`config.mk`:
```
export PLATFORM = ihp-sg13g2
export DESIGN_NAME = onchip_mem_stream_loader
export DESIGN_NICKNAME = d
export VERILOG_FILES = /design/src/rtl/onchip_mem_stream_loader.sv
export SDC_FILE = /design/constraint.sdc
export NUM_CORES = 1
export LEC_CHECK = 0
export BUFFER_PORTS_ARGS = -buffer_cell sg13g2_buf_2
export CAP_MARGIN = 20
export CORE_AREA = 20 20 162 306
export CTS_BUF_LIST = sg13g2_buf_8
export DETAILED_ROUTE_END_ITERATION = 10
export DIE_AREA = 0 0 182 326
export PLACE_DENSITY = 0.87
export SYNTH_ARGS = -nofsm -noshare
export SYNTH_HDL_FRONTEND = slang
export SYNTH_SLANG_ARGS = --single-unit
```
`constraint.sdc`:
```
create_clock -name clk -period 7.5 [get_ports clk]
set_input_delay 0.75 -clock clk [delete_from_list [all_inputs] [get_ports clk]]
set_output_delay 0.75 -clock clk [all_outputs]
set_load 0.02 [all_outputs]
```
`src/rtl/onchip_mem_stream_loader.sv`:
```
// Packs a byte stream into 32-bit words written to consecutive RAM words, then reads the region back to verify the sum.
// 5 cycles per word with a steady stream; done follows the last write by word_count+2 cycles; bytes are held off outside PACK.
module onchip_mem_stream_loader #(
    parameter int ADDR_WIDTH = 14,
    parameter int DEPTH      = 10000
) (
    input  logic                  clk,
    input  logic                  reset_n,
    input  logic                  start,
    input  logic [ADDR_WIDTH-1:0] base_addr,
    input  logic [ADDR_WIDTH-1:0] word_count,
    input  logic                  in_valid,
    input  logic [7:0]            in_data,
    output logic                  in_ready,
    output logic [ADDR_WIDTH-1:0] mem_address,
    output logic [3:0]            mem_byteenable,
    output logic                  mem_chipselect,
    output logic                  mem_write,
    output logic [31:0]           mem_writedata,
    output logic                  mem_clken,
    input  logic [31:0]           mem_readdata,
    output logic                  busy,
    output logic                  done,
    output logic                  error,
    output logic [31:0]           checksum
);

    localparam logic [ADDR_WIDTH:0]   DEPTH_W = (ADDR_WIDTH+1)'(DEPTH);
    localparam logic [ADDR_WIDTH-1:0] ONE     = ADDR_WIDTH'(1);

    typedef enum logic [2:0] {IDLE, PACK, WRITE, VERIFY, FLUSH, CHECK} state_t;

    state_t                state;
    logic [ADDR_WIDTH-1:0] base;
    logic [ADDR_WIDTH-1:0] cnt;
    logic [ADDR_WIDTH-1:0] idx;
    logic [1:0]            byte_idx;
    logic [23:0]           word;
    logic                  rd_pend;
    logic [31:0]           rd_sum;

    logic [ADDR_WIDTH:0]   end_addr;
    logic                  range_bad;
    logic                  last_word;
    logic [31:0]           rd_sum_nxt;

    assign mem_byteenable = 4'hF;
    assign mem_clken      = 1'b1;

    always_comb begin
        end_addr   = {1'b0, base_addr} + {1'b0, word_count};
        range_bad  = end_addr > DEPTH_W;
        last_word  = (idx == cnt - ONE);
        // Read data lags the address by one cycle, so accumulate on the pending flag.
        rd_sum_nxt = rd_sum + (rd_pend ? mem_readdata : 32'd0);
    end

    always_ff @(posedge clk or negedge reset_n) begin
        if (!reset_n) begin
            state          <= IDLE;
            base           <= '0;
            cnt            <= '0;
            idx            <= '0;
            byte_idx       <= '0;
            word           <= '0;
            rd_pend        <= 1'b0;
            rd_sum         <= '0;
            in_ready       <= 1'b0;
            mem_address    <= '0;
            mem_chipselect <= 1'b0;
            mem_write      <= 1'b0;
            mem_writedata  <= '0;
            busy           <= 1'b0;
            done           <= 1'b0;
            error          <= 1'b0;
            checksum       <= '0;
        end else begin
            done    <= 1'b0;
            rd_pend <= (state == VERIFY);
            if (rd_pend) rd_sum <= rd_sum_nxt;
            case (state)
                IDLE: begin
                    if (start) begin
                        base     <= base_addr;
                        cnt      <= word_count;
                        idx      <= '0;
                        byte_idx <= '0;
                        checksum <= '0;
                        rd_sum   <= '0;
                        if (word_count == '0) begin
                            done  <= 1'b1;
                            error <= 1'b0;
                        end else if (range_bad) begin
                            done  <= 1'b1;
                            error <= 1'b1;
                        end else begin
                            error    <= 1'b0;
                            busy     <= 1'b1;
                            in_ready <= 1'b1;
                            state    <= PACK;
                        end
                    end
                end
                PACK: begin
                    if (in_valid && in_ready) begin
                        byte_idx <= byte_idx + 2'd1;
                        case (byte_idx)
                            2'd0: word[7:0]   <= in_data;
                            2'd1: word[15:8]  <= in_data;
                            2'd2: word[23:16] <= in_data;
                            default: begin
                                in_ready       <= 1'b0;
                                mem_chipselect <= 1'b1;
                                mem_write      <= 1'b1;
                                mem_writedata  <= {in_data, word};
                                mem_address    <= base + idx;
                                state          <= WRITE;
                            end
                        endcase
                    end
                end
                WRITE: begin
                    mem_write <= 1'b0;
                    checksum  <= checksum + mem_writedata;
                    if (last_word) begin
                        idx         <= '0;
                        mem_address <= base;
                        state       <= VERIFY;
                    end else begin
                        idx            <= idx + ONE;
                        mem_chipselect <= 1'b0;
                        in_ready       <= 1'b1;
                        state          <= PACK;
                    end
                end
                VERIFY: begin
                    if (last_word) begin
                        mem_chipselect <= 1'b0;
                        state          <= FLUSH;
                    end else begin
                        idx         <= idx + ONE;
                        mem_address <= mem_address + ONE;
                    end
                end
                FLUSH: begin
                    // Compare against the sum including the final read so done lands in CHECK.
                    error <= error | (rd_sum_nxt != checksum);
                    done  <= 1'b1;
                    busy  <= 1'b0;
                    state <= CHECK;
                end
                CHECK: state <= IDLE;
                default: state <= IDLE;
            endcase
        end
    end

endmodule

```
* Yosys cells after proc, flatten, opt, wreduce, memory -nomap -nowiden
Index checks and enable logic that the tools add are counted.
** Word-level totals
- Register bits after elaboration :: 188
- Output and inout port bits :: 89
- Word-level logic and storage cells :: 121
** Operators by class
- Add/sub/neg operators :: 8
- $lt $le $gt $ge :: 1
- Eq/ne operators :: 17
- Muxes and demuxes :: 47
- Bitwise operators :: 2
- Reductions and logical operators :: 27
** Operators by type and width (count)
- $mux 32 :: 5
- $mux 14 :: 7
- $pmux 14 s3 :: 2
- $add 32x32->32 :: 2
- $pmux 32 s2 :: 1
- $ne 32x32->1 :: 1
- $add 14x1->14 const B :: 2
- $reduce_and 3->1 :: 7
- $mux 3 :: 6
- $ne 2x2->1 const B :: 9
- $add 14x14->15 :: 1
- $gt 15x14->1 const B :: 1
- $mux 1 :: 15
- $pmux 3 s5 :: 1
- $add 14x14->14 :: 1
- $eq 14x14->1 :: 1
- $logic_not 14->1 :: 1
- $sub 14x1->14 const B :: 1
- $reduce_and 5->1 :: 2
- $reduce_bool 3->1 :: 3
- $pmux 1 s2 :: 4
- $reduce_bool 2->1 :: 4
- $reduce_and 7->1 :: 1
- $eq 3x2->1 const B :: 2
- other kinds (17) :: 22

* Longest topological paths before layout
Gate-level depths: netlist of run 1.
- Depth in word-level cells :: 6
- Mapped depth :: 20

* Worst setup path after synthesis of run 1
OpenSTA, ideal clock, no wires.
- Path type :: input -> register
- From :: in mem_readdata[2]
- To :: reg error
- Setup time :: 0.126 ns
- Data arrival time :: 3.019 ns
- Data required time :: 7.374 ns
- Path slack :: 4.355 ns
- Cell stages on the path :: 19
- Path buffers :: 3
- Cell sequence :: buf_4 > a221oi_1 > a21oi_2 > a221oi_1 > or3_1 > a221oi_1 > a21o_1 > buf_4 > a221oi_1 > o21ai_1 > a221oi_1 > buf_4 > o21ai_1 > a21o_1 > a22oi_1 > xnor2_1 > xnor2_1 > nor4_1 > a21oi_2
** On the way
- Cells in the longest elaborated chain, start to end :: 5
** Ends and longest elaborated chain
- from (decl) :: line 21 : input logic [31:0] mem_readdata,
- $mux 32 :: line 55 : rd_sum_nxt = rd_sum + (rd_pend ? mem_readdata : 32'd0);
- $add 32x32->32 :: line 55
- $ne 32x32->1 :: line 147 : error <= error | (rd_sum_nxt != checksum);
- $or 1x1->1 :: line 147
- $pmux 1 s2 :: line 81 : case (state)
- to (signal assigned) :: line 147
- to (decl) :: line 24 : output logic error,
No other way between the ends.
A chain may end at the register's enable or synchronous reset.

* Worst setup path in the final report of run 1
- From :: in mem_readdata[0]
- To :: reg error
Same word-level chain as after synthesis.

==> parameters.txt, run 1 <==
Parameter                              Value

Final layout
  Total area of sequential cells    approximately 9000 sq um
  Inserted Diodes    0
  Fill cell count    about 1900
  Commonest cells after routing, fill and taps aside    sg13g2_o21ai_1, sg13g2_nor2_1, sg13g2_dfrbpq_1, sg13g2_nand2_1, sg13g2_buf_2
  Post-layout nets    roughly 2000
  Area of the multi-input gates    about 14000 sq um
  Post-layout instance count excluding filler cells    roughly 1900
  Area added between synthesis and finish    5.33%
  Leading cell type in the layout, fill and taps excluded    sg13g2_o21ai_1
  Fraction of layout cells with a size suffix above 1    0.112

Synth
  Share of the synthesized area in compound gates (AO/OA/AOI/OAI)    0.160
  Flip-flop cell with the highest count after synthesis    sg13g2_dfrbpq_1
  Simple-gate portion of the synthesized area    0.227
  Sequential fraction of the synthesis area    0.358
  Yosys warns    1
  Number of synthesized register bits    ~190
  Mean Syn Cell Area    between 10 and 15 sq um
  Instance count of the mapped netlist    approximately 1900
  Post-synthesis cell type count    35
  XOR/XNOR share of the synthesized area    0.103
  Area of the mapped netlist    about 26000 sq um
  Portion of netlist area occupied by mux cells    0.0585
  Combinational family with the most area after synthesis    simple AND/OR/NAND/NOR gates

Die
  Horizontal die dimension    182 microns
  FP Rows    74
  Tap Cells    0
  Die Y-Extent    between 300 and 400 microns
  Initial Util    0.650
  Die area    approximately 59000 sq um
  Core area    around 40000 sq um
  I/O pins    ~160

Detailed routing
  Number of design rule violations left after detail routing    0
  Number of iterations in the first detailed-routing pass    5
  Starting DRT DRC Count    between 1000 and 1500
  Routed via count divided by cell count    ~6.8
  Routed wire per std cell    between 20 and 30 microns
  Total number of vias    between 10000 and 15000
  Wire length reported by the detailed router    53900 microns
  Post-detailed-route count of antenna-violating nets    0

Setup path
  Required time of the critical path    slightly below 8 ns
  Max FO, Critical Path    7
  Worst setup EP type    flip-flop
  Setup crit start kind    input port
  Worst endpoint data arrival time    between 3 and 4 ns
  Critical setup path kind    input port to flip-flop
  Register-to-Register Path Depth    17

Power
  Internal power consumption    1.86 mW
  Peak VDD IR    around 1.6 mV
  Clock power share    0.341
  NetSw    ~0.36 mW
  Leakage component of the power    just over 900 nW
  Cell area power density    just over 80 nW/um^2
  Switching Fraction    0.162
  Gate power share    0.055
  Sequential fraction of design power    0.604

Global route
  Antenna violations before repair    0
  Remaining Overflow, GRT    0
  Gr usage total    0.119
  Vias in the first global route    between 10000 and 15000
  Pin count of the biggest net entering global routing    17
  First-pass GRT wire length    approximately 80000 microns

CTS
  Num CTS Buffers    49
  Post-cts gate resize count    0
  CTS clk-pin slew, worst paths    ~0.030 ns
  CTS HTree Levels    5
  Number of buffers inserted by post-CTS setup repair    0
  Clock latency reported for the late side of the worst-skew pair    slightly above 0.3 ns
  CTS tree    built
  Clock sinks    between 150 and 200
  Hold_buf cts    0
  Buffer type at the clock tree root    sg13g2_buf_8
  Bufs on Longest Clock Path    3

Worst hold path
  Number of stages on the worst hold path    2
  Class of the most critical hold timing path    flip-flop to flip-flop

STA
  Hold WS    0.286 ns
  Summed negative setup slack over all endpoints    0 ns
  Max-Slew Margin vs Limit    0.673
  Slew Viols, Final    0
  Max-fanout violation count    1
  Setup repair after global routing missed its margin    false
  Transition time of the tightest slew-check pin    between 0.8 and 0.9 ns
  Period utilisation layout    0.480
  Clock skew    around 0.0063 ns
  Count of final hold-check violations    0
  Number of setup violations in the final report    0
  Final critical-path required period    approximately 3.6 ns
  Achievable clock frequency    between 200 and 300 MHz

Placement
  I/O Buffers    between 150 and 200
  Number of instances in the placed design    approximately 1900
  HPWL after detailed placement    43800 microns
  RePlAce Congestion    ~0.54

Outcome
  Outcome    complete, but fails checks
  Violated checks    max-fanout violations

Run
  Max Cap Viol    0
## metal layers
metal	wire length, microns	vias up	GRT usage
Metal5	0	-	0
Metal4	5250	0	0.0165
Metal3	19200	680	0.144
Metal2	29500	6001	0.342
Metal1	-	6500	-
## cells in the mapped netlist (all sizes together) (21+ instances only)
library cell | n | share of area
a21o | 36 | 0.018
dfrbpq | 188 | 0.36
and2 | 41 | 0.014
o21ai | 195 | 0.069
nand4 | 23 | 0.0097
xor2 | 59 | 0.033
buf | 257 | 0.078
nor4 | 26 | 0.012
inv | 69 | 0.015
nor2 | 195 | 0.055
nor2b | 21 | 0.0074
nand2 | 172 | 0.049
a22oi | 40 | 0.017
nor3 | 41 | 0.015
mux2 | 83 | 0.059
or2 | 33 | 0.012
a221oi | 27 | 0.015
nand2b | 23 | 0.0081
a21oi | 116 | 0.042
nand3 | 56 | 0.020
xnor2 | 123 | 0.069
## critical path, cell delays in order
cell and delay [ns]:
sg13g2_buf_2 0.08, sg13g2_nand3_1 0.25, sg13g2_a21oi_2 0.16, sg13g2_a221oi_1 0.13
sg13g2_nor3_1 0.41, sg13g2_o21ai_1 0.16, sg13g2_xnor2_1 0.16, sg13g2_xnor2_1 0.11
sg13g2_nor4_1 0.24, sg13g2_nand4_1 0.18, sg13g2_nor4_1 0.15, sg13g2_nand4_1 0.23
sg13g2_or4_1 0.22, sg13g2_nor4_1 0.14, sg13g2_nand4_1 0.14, sg13g2_nor4_1 0.17
sg13g2_a21oi_2 0.10
## cell type report
class,instances,share of cell area
Inverter,69,0.0139
Multi-Input combinational cell,1359,0.521
Clock buffer,49,0.0426
Timing Repair Buffer,262,0.0805
Sequential cell,188,0.340
Clock inverter,4,0.000803
Tie cell,5,0.00134
## flip-flops by register name, indices dropped and copies added (netlist names), 3 cells and up
name / flops
mem_writedata: 32
word: 24
state: 3
checksum: 32
cnt: 14
mem_address: 14
base: 14
rd_sum: 32
idx: 14
## per-stage QoR
step | utilization | area (sq um) | setup WS [ns] | power, mW
2_1_floorplan | - | 25800 | 4.36 | 1.43
3_3_place_gp | 0.655 | 25900 | 3.76 | 1.47
3_5_place_dp | 0.655 | 25900 | 3.66 | 1.47
4_1_cts | 0.684 | 27100 | 3.98 | 2.22
5_1_grt | 0.684 | 27100 | 3.75 | 2.28
6_report | 0.684 | 27100 | 3.90 | 2.22
## final timing paths
path | endpoint | startpoint | slack [ns]
worst min register to register | mem_writedata[15]$_DFFE_PN0P_ | word[15]$_DFFE_PN0P_ | 0.29
min in group asynchronous | state[1]$_DFFE_PN0P_ | reset_n | 0.68
worst min-delay path | mem_writedata[15]$_DFFE_PN0P_ | word[15]$_DFFE_PN0P_ | 0.29
worst max-delay path | error$_DFFE_PN0P_ | mem_readdata[0] | 3.90
max in group asynchronous | rd_sum[28]$_DFF_PN0_ | reset_n | 5.59
worst max register to register | error$_DFFE_PN0P_ | rd_pend$_DFF_PN0_ | 4.07
## kinds of logic (layout without fill, tap and decap cells)
kind of cell	Yosys count	after routing
AND/OR/NAND/NOR	680	680
AO/OA/AOI/OAI	414	414
buffers and inverters	326	384
flip-flops	188	188
XOR/XNOR	182	182
multiplexers	83	83
other	1	5
## power by group through the flow
stage / Combinational [mW] / Sequential [mW] / Clock, mW
6_report: 0.122 / 1.34 / 0.759
3_3_place_gp: 0.115 / 1.35 / 0
2_1_floorplan: 0.0839 / 1.35 / 0
3_5_place_dp: 0.120 / 1.35 / 0
4_1_cts: 0.121 / 1.34 / 0.761
5_1_grt: 0.134 / 1.34 / 0.805
Power figures use the tool's default switching activity.
==> inputs of run 2 (changes only) <==
--- a/config.mk
+++ b/config.mk
@@ -7,11 +7,11 @@
 export LEC_CHECK = 0
 export BUFFER_PORTS_ARGS = -buffer_cell sg13g2_buf_2
 export CAP_MARGIN = 20
-export CORE_AREA = 20 20 162 306
+export CORE_AREA = 20 20 166 313
 export CTS_BUF_LIST = sg13g2_buf_8
 export DETAILED_ROUTE_END_ITERATION = 10
-export DIE_AREA = 0 0 182 326
-export PLACE_DENSITY = 0.87
+export DIE_AREA = 0 0 186 333
+export PLACE_DENSITY = 0.83
 export SYNTH_ARGS = -nofsm -noshare
 export SYNTH_HDL_FRONTEND = slang
 export SYNTH_SLANG_ARGS = --single-unit
==> constraint.sdc (replaced) <==
create_clock -name clk -period 3.5 [get_ports clk]
set_input_delay 0.35 -clock clk [delete_from_list [all_inputs] [get_ports clk]]
set_output_delay 0.35 -clock clk [all_outputs]
set_load 0.02 [all_outputs]
==> run 2 against run 1 <==
The run still ends with max-fanout violations unresolved. Final cell count up 0.67%. Register-to-register slack worse by 3.7 ns. Power up 110%. Utilization down 3.3 points. Critical endpoint unchanged. Largest power group unchanged.
==> parameters.txt, run 2 (synthesized netlist as in run 1, its figures left out) <==
Parameter                              Value

Global route
  Metal3 routing resource usage after global routing    0.140 (-0.00364)
  Pin count of the biggest net entering global routing    17 (unchanged)
  Metal4 track demand over resource in global routing    0.00946 (-0.00708)
  Antenna violations before repair    0 (unchanged)
  Remaining Overflow, GRT    0 (unchanged)
  Vias in the first global route    11900 (+1.5%)
  Gr usage total    0.116 (-0.00373)
  Most heavily used metal layer in global routing    Metal2
  Metal2 Resource Use GR    0.333 (-0.00941)
  First-pass GRT wire length    82800 microns (+1.0%)

CTS
  Hold_buf cts    0 (unchanged)
  CTS tree    built
  Bufs on Longest Clock Path    3 (unchanged)
  Num CTS Buffers    49 (unchanged)
  Number of buffers inserted by post-CTS setup repair    0 (unchanged)
  Clock latency reported for the late side of the worst-skew pair    0.31 ns (about the same)
  CTS HTree Levels    5 (unchanged)
  CTS clk-pin slew, worst paths    0.03 ns (about the same)
  Clock sinks    188 (unchanged)
  Buffer type at the clock tree root    sg13g2_buf_8
  Post-cts gate resize count    0 (unchanged)

Setup path
  Worst endpoint data arrival time    3.37 ns (-0.42 ns)
  Critical setup path kind    flip-flop to flip-flop
  Max FO, Critical Path    7 (unchanged)
  Setup crit start kind    flip-flop
  R2R setup slack    0.32 ns (-3.75 ns)
  Worst setup EP type    flip-flop
  Required time of the critical path    3.69 ns (-4.00 ns)

Final layout
  Total area of sequential cells    9210 sq um (unchanged)
  Post-route design area    27200 sq um (+0.37%)
  Post-layout nets    2019 (+0.65%)
  Area added between synthesis and finish    5.73%
  Leading cell type in the layout, fill and taps excluded    sg13g2_o21ai_1
  Inserted Diodes    0 (unchanged)
  Commonest cells after routing, fill and taps aside    sg13g2_o21ai_1, sg13g2_nor2_1, sg13g2_dfrbpq_1, sg13g2_nand2_1, sg13g2_buf_2
  Area of the multi-input gates    14100 sq um (unchanged)
  Biggest regs    checksum (32), mem_writedata (32), rd_sum (32)
  Fraction of layout cells with a size suffix above 1    0.111 (-0.000231)
  Fill cell count    2122 (+9.0%)

Die
  Tap Cells    0 (unchanged)
  Core area    41800 sq um (+5.5%)
  FP Rows    76 (+2.7%)
  I/O pins    161 (unchanged)
  Die area    61900 sq um (+4.4%)
  Initial Util    0.616 (-0.0338)
  Horizontal die dimension    186 microns (+2.2%)
  Die Y-Extent    333 microns (+2.1%)

Detailed routing
  Routed via count divided by cell count    6.78 (-0.35%)
  Starting DRT DRC Count    1112 (+0.27%)
  Number of iterations in the first detailed-routing pass    4 (-1)
  Total number of vias    13200 (+0.32%)
  Routed wire per std cell    27.7 microns (-0.72%)
  Number of design rule violations left after detail routing    0 (unchanged)
  Wire length reported by the detailed router    53900 microns (about the same)
  Post-detailed-route count of antenna-violating nets    0 (unchanged)

Outcome
  Outcome    complete, but fails checks
  Violated checks    max-fanout violations

STA
  Summed negative setup slack over all endpoints    0 ns (unchanged)
  Period utilisation layout    0.908
  Final critical-path required period    approximately 3.2 ns
  Achievable clock frequency    between 300 and 400 MHz
  Slew Viols, Final    0 (unchanged)
  Transition time of the tightest slew-check pin    0.797 ns (-0.0229 ns)
  Max-fanout violation count    1 (unchanged)
  Setup repair after global routing missed its margin    false
  Number of setup violations in the final report    0 (unchanged)
  Clock skew    0.00723 ns (+0.000958 ns)
  Max-Slew Margin vs Limit    0.682 (+0.00913)
  Count of final hold-check violations    0 (unchanged)

Power
  Peak VDD IR    4.44 mV (+180%)
  Leakage component of the power    1060 nW (+14%)
  Cell area power density    175 nW/um^2 (+110%)

Placement
  I/O Buffers    155 (unchanged)
  RePlAce Congestion    0.570 (+6.2%)
  Placed cell area    26000 sq um (+0.39%)
  HPWL after detailed placement    44300 microns (+1.2%)

Worst hold path
  Class of the most critical hold timing path    input port to flip-flop

Run
  Max Cap Viol    0 (unchanged)
run 2: cell count changes in the layout (fill, tap and decap cells not counted), sizes merged:
| cell | previous run | this run |
|---|---|---|
| buf | 311 | 324 |
run 2: worst paths after layout:
check | start | endpoint | depth (start not counted)
worst min-delay path | base_addr[9] | base[9]$_DFFE_PN0P_ | 3
min in group asynchronous | reset_n | checksum[28]$_DFFE_PN0P_ | 1
worst max register to register | rd_sum[0]$_DFF_PN0_ | error$_DFFE_PN0P_ | 16
max in group asynchronous | reset_n | word[2]$_DFFE_PN0P_ | 5
worst max-delay path | rd_sum[0]$_DFF_PN0_ | error$_DFFE_PN0P_ | 16
worst min register to register | word[19]$_DFFE_PN0P_ | mem_writedata[19]$_DFFE_PN0P_ | 2
run 2: through the flow:
step	cells	setup WS, ns	util	hold slack, ns	total power [mW]
2_1_floorplan	1878	0.755	-	0.262	3.07
4_1_cts	1949	0.348	0.651	0.207	4.78
5_1_grt	1949	0.109	0.651	0.209	4.89
3_3_place_gp	1896	0.238	0.623	0.272	3.15
6_report	1949	0.321	0.651	0.234	4.77
3_5_place_dp	1896	0.202	0.623	0.275	3.16
run 2: power by group:
part | internal [mW] | switching, mW
registers | 2.86 | 0.0181
clock network | 1.03 | 0.603
logic | 0.104 | 0.159
total | 3.99 | 0.780
run 2: critical path, stage by stage (launching register included):
cell and delay [ns]:
sg13g2_dfrbpq_1 0.21, sg13g2_nand3_1 0.26, sg13g2_a21oi_2 0.15, sg13g2_a221oi_1 0.11, sg13g2_or3_1 0.22, sg13g2_a221oi_1 0.21
sg13g2_a21o_1 0.21, sg13g2_buf_1 0.15, sg13g2_mux2_1 0.19, sg13g2_mux2_1 0.12, sg13g2_nor4_1 0.17, sg13g2_nand4_1 0.29
sg13g2_or4_1 0.23, sg13g2_nor4_1 0.13, sg13g2_nand4_1 0.14, sg13g2_nor4_1 0.19, sg13g2_a21oi_2 0.10
run 2: cell type report:
cell class	count	share of cell area
sequential	188	0.339
timing repair buffer	275	0.0840
tie	5	0.00133
clock inverter	4	0.000800
clock buffer	49	0.0425
inverter	69	0.0138
multi-input combinational	1359	0.519
run 2: per-layer routing:
layer,vias up,routed length [microns]
Metal3,674,19300
Metal1,6554,-
Metal5,-,9
Metal2,5992,30500
Metal4,3,4080
==> inputs of run 3 (changes only) <==
--- a/config.mk
+++ b/config.mk
@@ -7,11 +7,11 @@
 export LEC_CHECK = 0
 export BUFFER_PORTS_ARGS = -buffer_cell sg13g2_buf_2
 export CAP_MARGIN = 20
-export CORE_AREA = 20 20 166 313
+export CORE_AREA = 20 20 225 228
 export CTS_BUF_LIST = sg13g2_buf_8
 export DETAILED_ROUTE_END_ITERATION = 10
-export DIE_AREA = 0 0 186 333
-export PLACE_DENSITY = 0.83
+export DIE_AREA = 0 0 245 248
+export PLACE_DENSITY = 0.84
 export SYNTH_ARGS = -nofsm -noshare
 export SYNTH_HDL_FRONTEND = slang
 export SYNTH_SLANG_ARGS = --single-unit
==> run 3 against run 2 <==
The flow still finishes with violations (max-fanout violations). Highest routed layer unchanged. First-iteration DRC count fell by 0.81%. Combinational power hardly changed. Critical path depth rose by 2. Final cell count down 0.36%. Global-route usage grew 0.41 points. Power grew 0.64%. Sequential cell count is the same. Clock-buffer cell count did not move. Critical endpoint unchanged. Die area down 1.9%. Wire length rose by 4.5%. Sequential power about the same. Utilization is 0.058 points lower. Largest power group unchanged.
==> parameters.txt, run 3 (synthesized netlist as in run 1, its figures left out) <==
Parameter                              Value

Outcome
  Outcome    complete, but fails checks
  Violated checks    max-fanout violations

Detailed routing
  Post-detailed-route count of antenna-violating nets    0 (unchanged)
  Starting DRT DRC Count    1103 (-0.81%)
  Number of design rule violations left after detail routing    0 (unchanged)
  Wire length reported by the detailed router    56300 microns (+4.5%)
  Routed via count divided by cell count    6.96 (+2.7%)
  Routed wire per std cell    29.0 microns (+4.8%)
  Number of iterations in the first detailed-routing pass    5 (+1)
  Total number of vias    13500 (+2.3%)

STA
  Slew Viols, Final    0 (unchanged)
  Final critical-path required period    3.15 ns (-0.0321 ns)
  Period utilisation layout    0.899 (-0.00918)
  Clock skew    0.00642 ns (-0.000809 ns)
  Transition time of the tightest slew-check pin    0.950 ns (+0.153 ns)
  Max-Slew Margin vs Limit    0.621 (-0.0611)
  Achievable clock frequency    318 MHz (+1.0%)
  Number of setup violations in the final report    0 (unchanged)
  Max-fanout violation count    1 (unchanged)
  Summed negative setup slack over all endpoints    0 ns (unchanged)
  Setup repair after global routing missed its margin    false
  Count of final hold-check violations    0 (unchanged)
  Hold WS    0.246 ns (+0.0115 ns)

Worst hold path
  Class of the most critical hold timing path    input port to flip-flop
  Startpoint of the most critical hold path    base_addr[4]

Die
  Tap Cells    0 (unchanged)
  FP Rows    54 (-29%)
  Initial Util    0.617 (+0.000643)
  Die area    60800 sq um (-1.9%)
  Die Y-Extent    248 microns (-26%)
  Core area    41700 sq um (-0.10%)
  I/O pins    161 (unchanged)
  Horizontal die dimension    245 microns (+32%)

Setup path
  Worst endpoint data arrival time    3.33 ns (-0.04 ns)
  Reg2Reg Launch Point    rd_pend$_DFF_PN0_
  Critical path startpoint    rd_pend$_DFF_PN0_
  Max FO, Critical Path    8 (+1)
  Required time of the critical path    3.68 ns (about the same)
  Worst setup EP type    flip-flop
  Critical setup path kind    flip-flop to flip-flop
  Setup crit start kind    flip-flop

Placement
  HPWL after detailed placement    44600 microns (+0.65%)
  I/O Buffers    155 (unchanged)
  RePlAce Congestion    0.531 (-6.7%)
  Placed cell area    26000 sq um (-0.20%)
  Number of instances in the placed design    1889 (-0.37%)

CTS
  Post-cts gate resize count    0 (unchanged)
  Bufs on Longest Clock Path    3 (unchanged)
  CTS clk-pin slew, worst paths    0.03 ns (about the same)
  Hold_buf cts    0 (unchanged)
  Number of buffers inserted by post-CTS setup repair    0 (unchanged)
  Clock sinks    188 (unchanged)
  Clock latency reported for the late side of the worst-skew pair    0.31 ns (about the same)
  Num CTS Buffers    49 (unchanged)
  CTS HTree Levels    5 (unchanged)
  CTS tree    built
  Buffer type at the clock tree root    sg13g2_buf_8

Power
  Total power    4.80 mW (+0.64%)
  Cell area power density    177 nW/um^2 (+0.83%)
  NetSw    0.811 mW (+3.9%)
  Gate power share    0.054 (about the same)
  Switching Fraction    0.169 (+0.00534)
  Sequential fraction of design power    0.599 (-0.004)
  Peak VDD IR    3.96 mV (-11%)
  Clock power share    0.346 (+0.004)
  Leakage component of the power    1080 nW (+1.2%)
  Internal power consumption    3.99 mW (about the same)

Final layout
  Post-layout nets    2012 (-0.35%)
  Fraction of layout cells with a size suffix above 1    0.113 (+0.00143)
  Post-route design area    27200 sq um (-0.19%)
  Area of the multi-input gates    14100 sq um (unchanged)
  Total area of sequential cells    9210 sq um (unchanged)
  Commonest cells after routing, fill and taps aside    sg13g2_o21ai_1, sg13g2_nor2_1, sg13g2_dfrbpq_1, sg13g2_nand2_1, sg13g2_buf_2
  Post-layout instance count excluding filler cells    1942 (-0.36%)
  Biggest regs    checksum (32), mem_writedata (32), rd_sum (32)
  Inserted Diodes    0 (unchanged)
  Leading cell type in the layout, fill and taps excluded    sg13g2_o21ai_1
  Area added between synthesis and finish    5.52%
  Fill cell count    2052 (-3.3%)

Run
  Max Cap Viol    0 (unchanged)

Global route
  Gr usage total    0.120 (+0.00408)
  Remaining Overflow, GRT    0 (unchanged)
  Pin count of the biggest net entering global routing    17 (unchanged)
  First-pass GRT wire length    87100 microns (+5.2%)
  Antenna violations before repair    0 (unchanged)
  Vias in the first global route    12600 (+5.9%)
run 3: critical path, stage by stage, from the launching register on:
cell,delay (ns)
sg13g2_dfrbpq_1,0.29
sg13g2_buf_1,0.18
sg13g2_buf_1,0.15
sg13g2_buf_1,0.16
sg13g2_nand4_1,0.15
sg13g2_a22oi_1,0.15
sg13g2_o21ai_1,0.08
sg13g2_a21o_1,0.12
sg13g2_or2_1,0.16
sg13g2_a221oi_1,0.20
sg13g2_or2_1,0.15
sg13g2_xnor2_1,0.15
sg13g2_xor2_1,0.15
sg13g2_nand3_1,0.11
sg13g2_or4_1,0.23
sg13g2_nor4_1,0.12
sg13g2_nand4_1,0.18
sg13g2_nor4_1,0.19
sg13g2_a21oi_2,0.09
run 3: per-stage QoR:
stage | utilization | setup WS, ns
6_report | 0.651 | 0.353
3_3_place_gp | 0.622 | 0.465
5_1_grt | 0.651 | 0.178
4_1_cts | 0.651 | 0.424
2_1_floorplan | - | 0.755
3_5_place_dp | 0.622 | 0.333
run 3: final timing paths:
path | endpoint | slack, ns | depth (start not counted)
max in group asynchronous | cnt[0]$_DFFE_PN0P_ | 2.24 | 5
hold / removal | base[4]$_DFFE_PN0P_ | 0.25 | 3
setup / recovery | error$_DFFE_PN0P_ | 0.35 | 18
setup reg to reg | error$_DFFE_PN0P_ | 0.35 | 18
hold reg to reg | busy$_DFFE_PN0P_ | 0.29 | 2
min in group asynchronous | word[9]$_DFFE_PN0P_ | 0.42 | 2
run 3: cell type report:
cell class,count,share of cell area
clock buffer,49,0.0426
clock inverter,4,0.000802
inverter,69,0.0138
multi-input combinational,1359,0.520
sequential,188,0.339
tie,5,0.00134
timing repair buffer,268,0.0822
run 3: power groups by stage:
stage	clock, mW	combinational, mW	sequential (mW)
global route	1.75	0.286	2.88
finish	1.66	0.262	2.88
detailed placement	0	0.256	2.90
CTS	1.66	0.258	2.88
global placement	0	0.245	2.90
floorplan	0	0.180	2.89
run 3: layer usage:
metal   routed length, microns  track usage
Metal4                    3740      0.00491
Metal3                   22800        0.170
Metal2                   29700        0.322
Metal5                     124            0
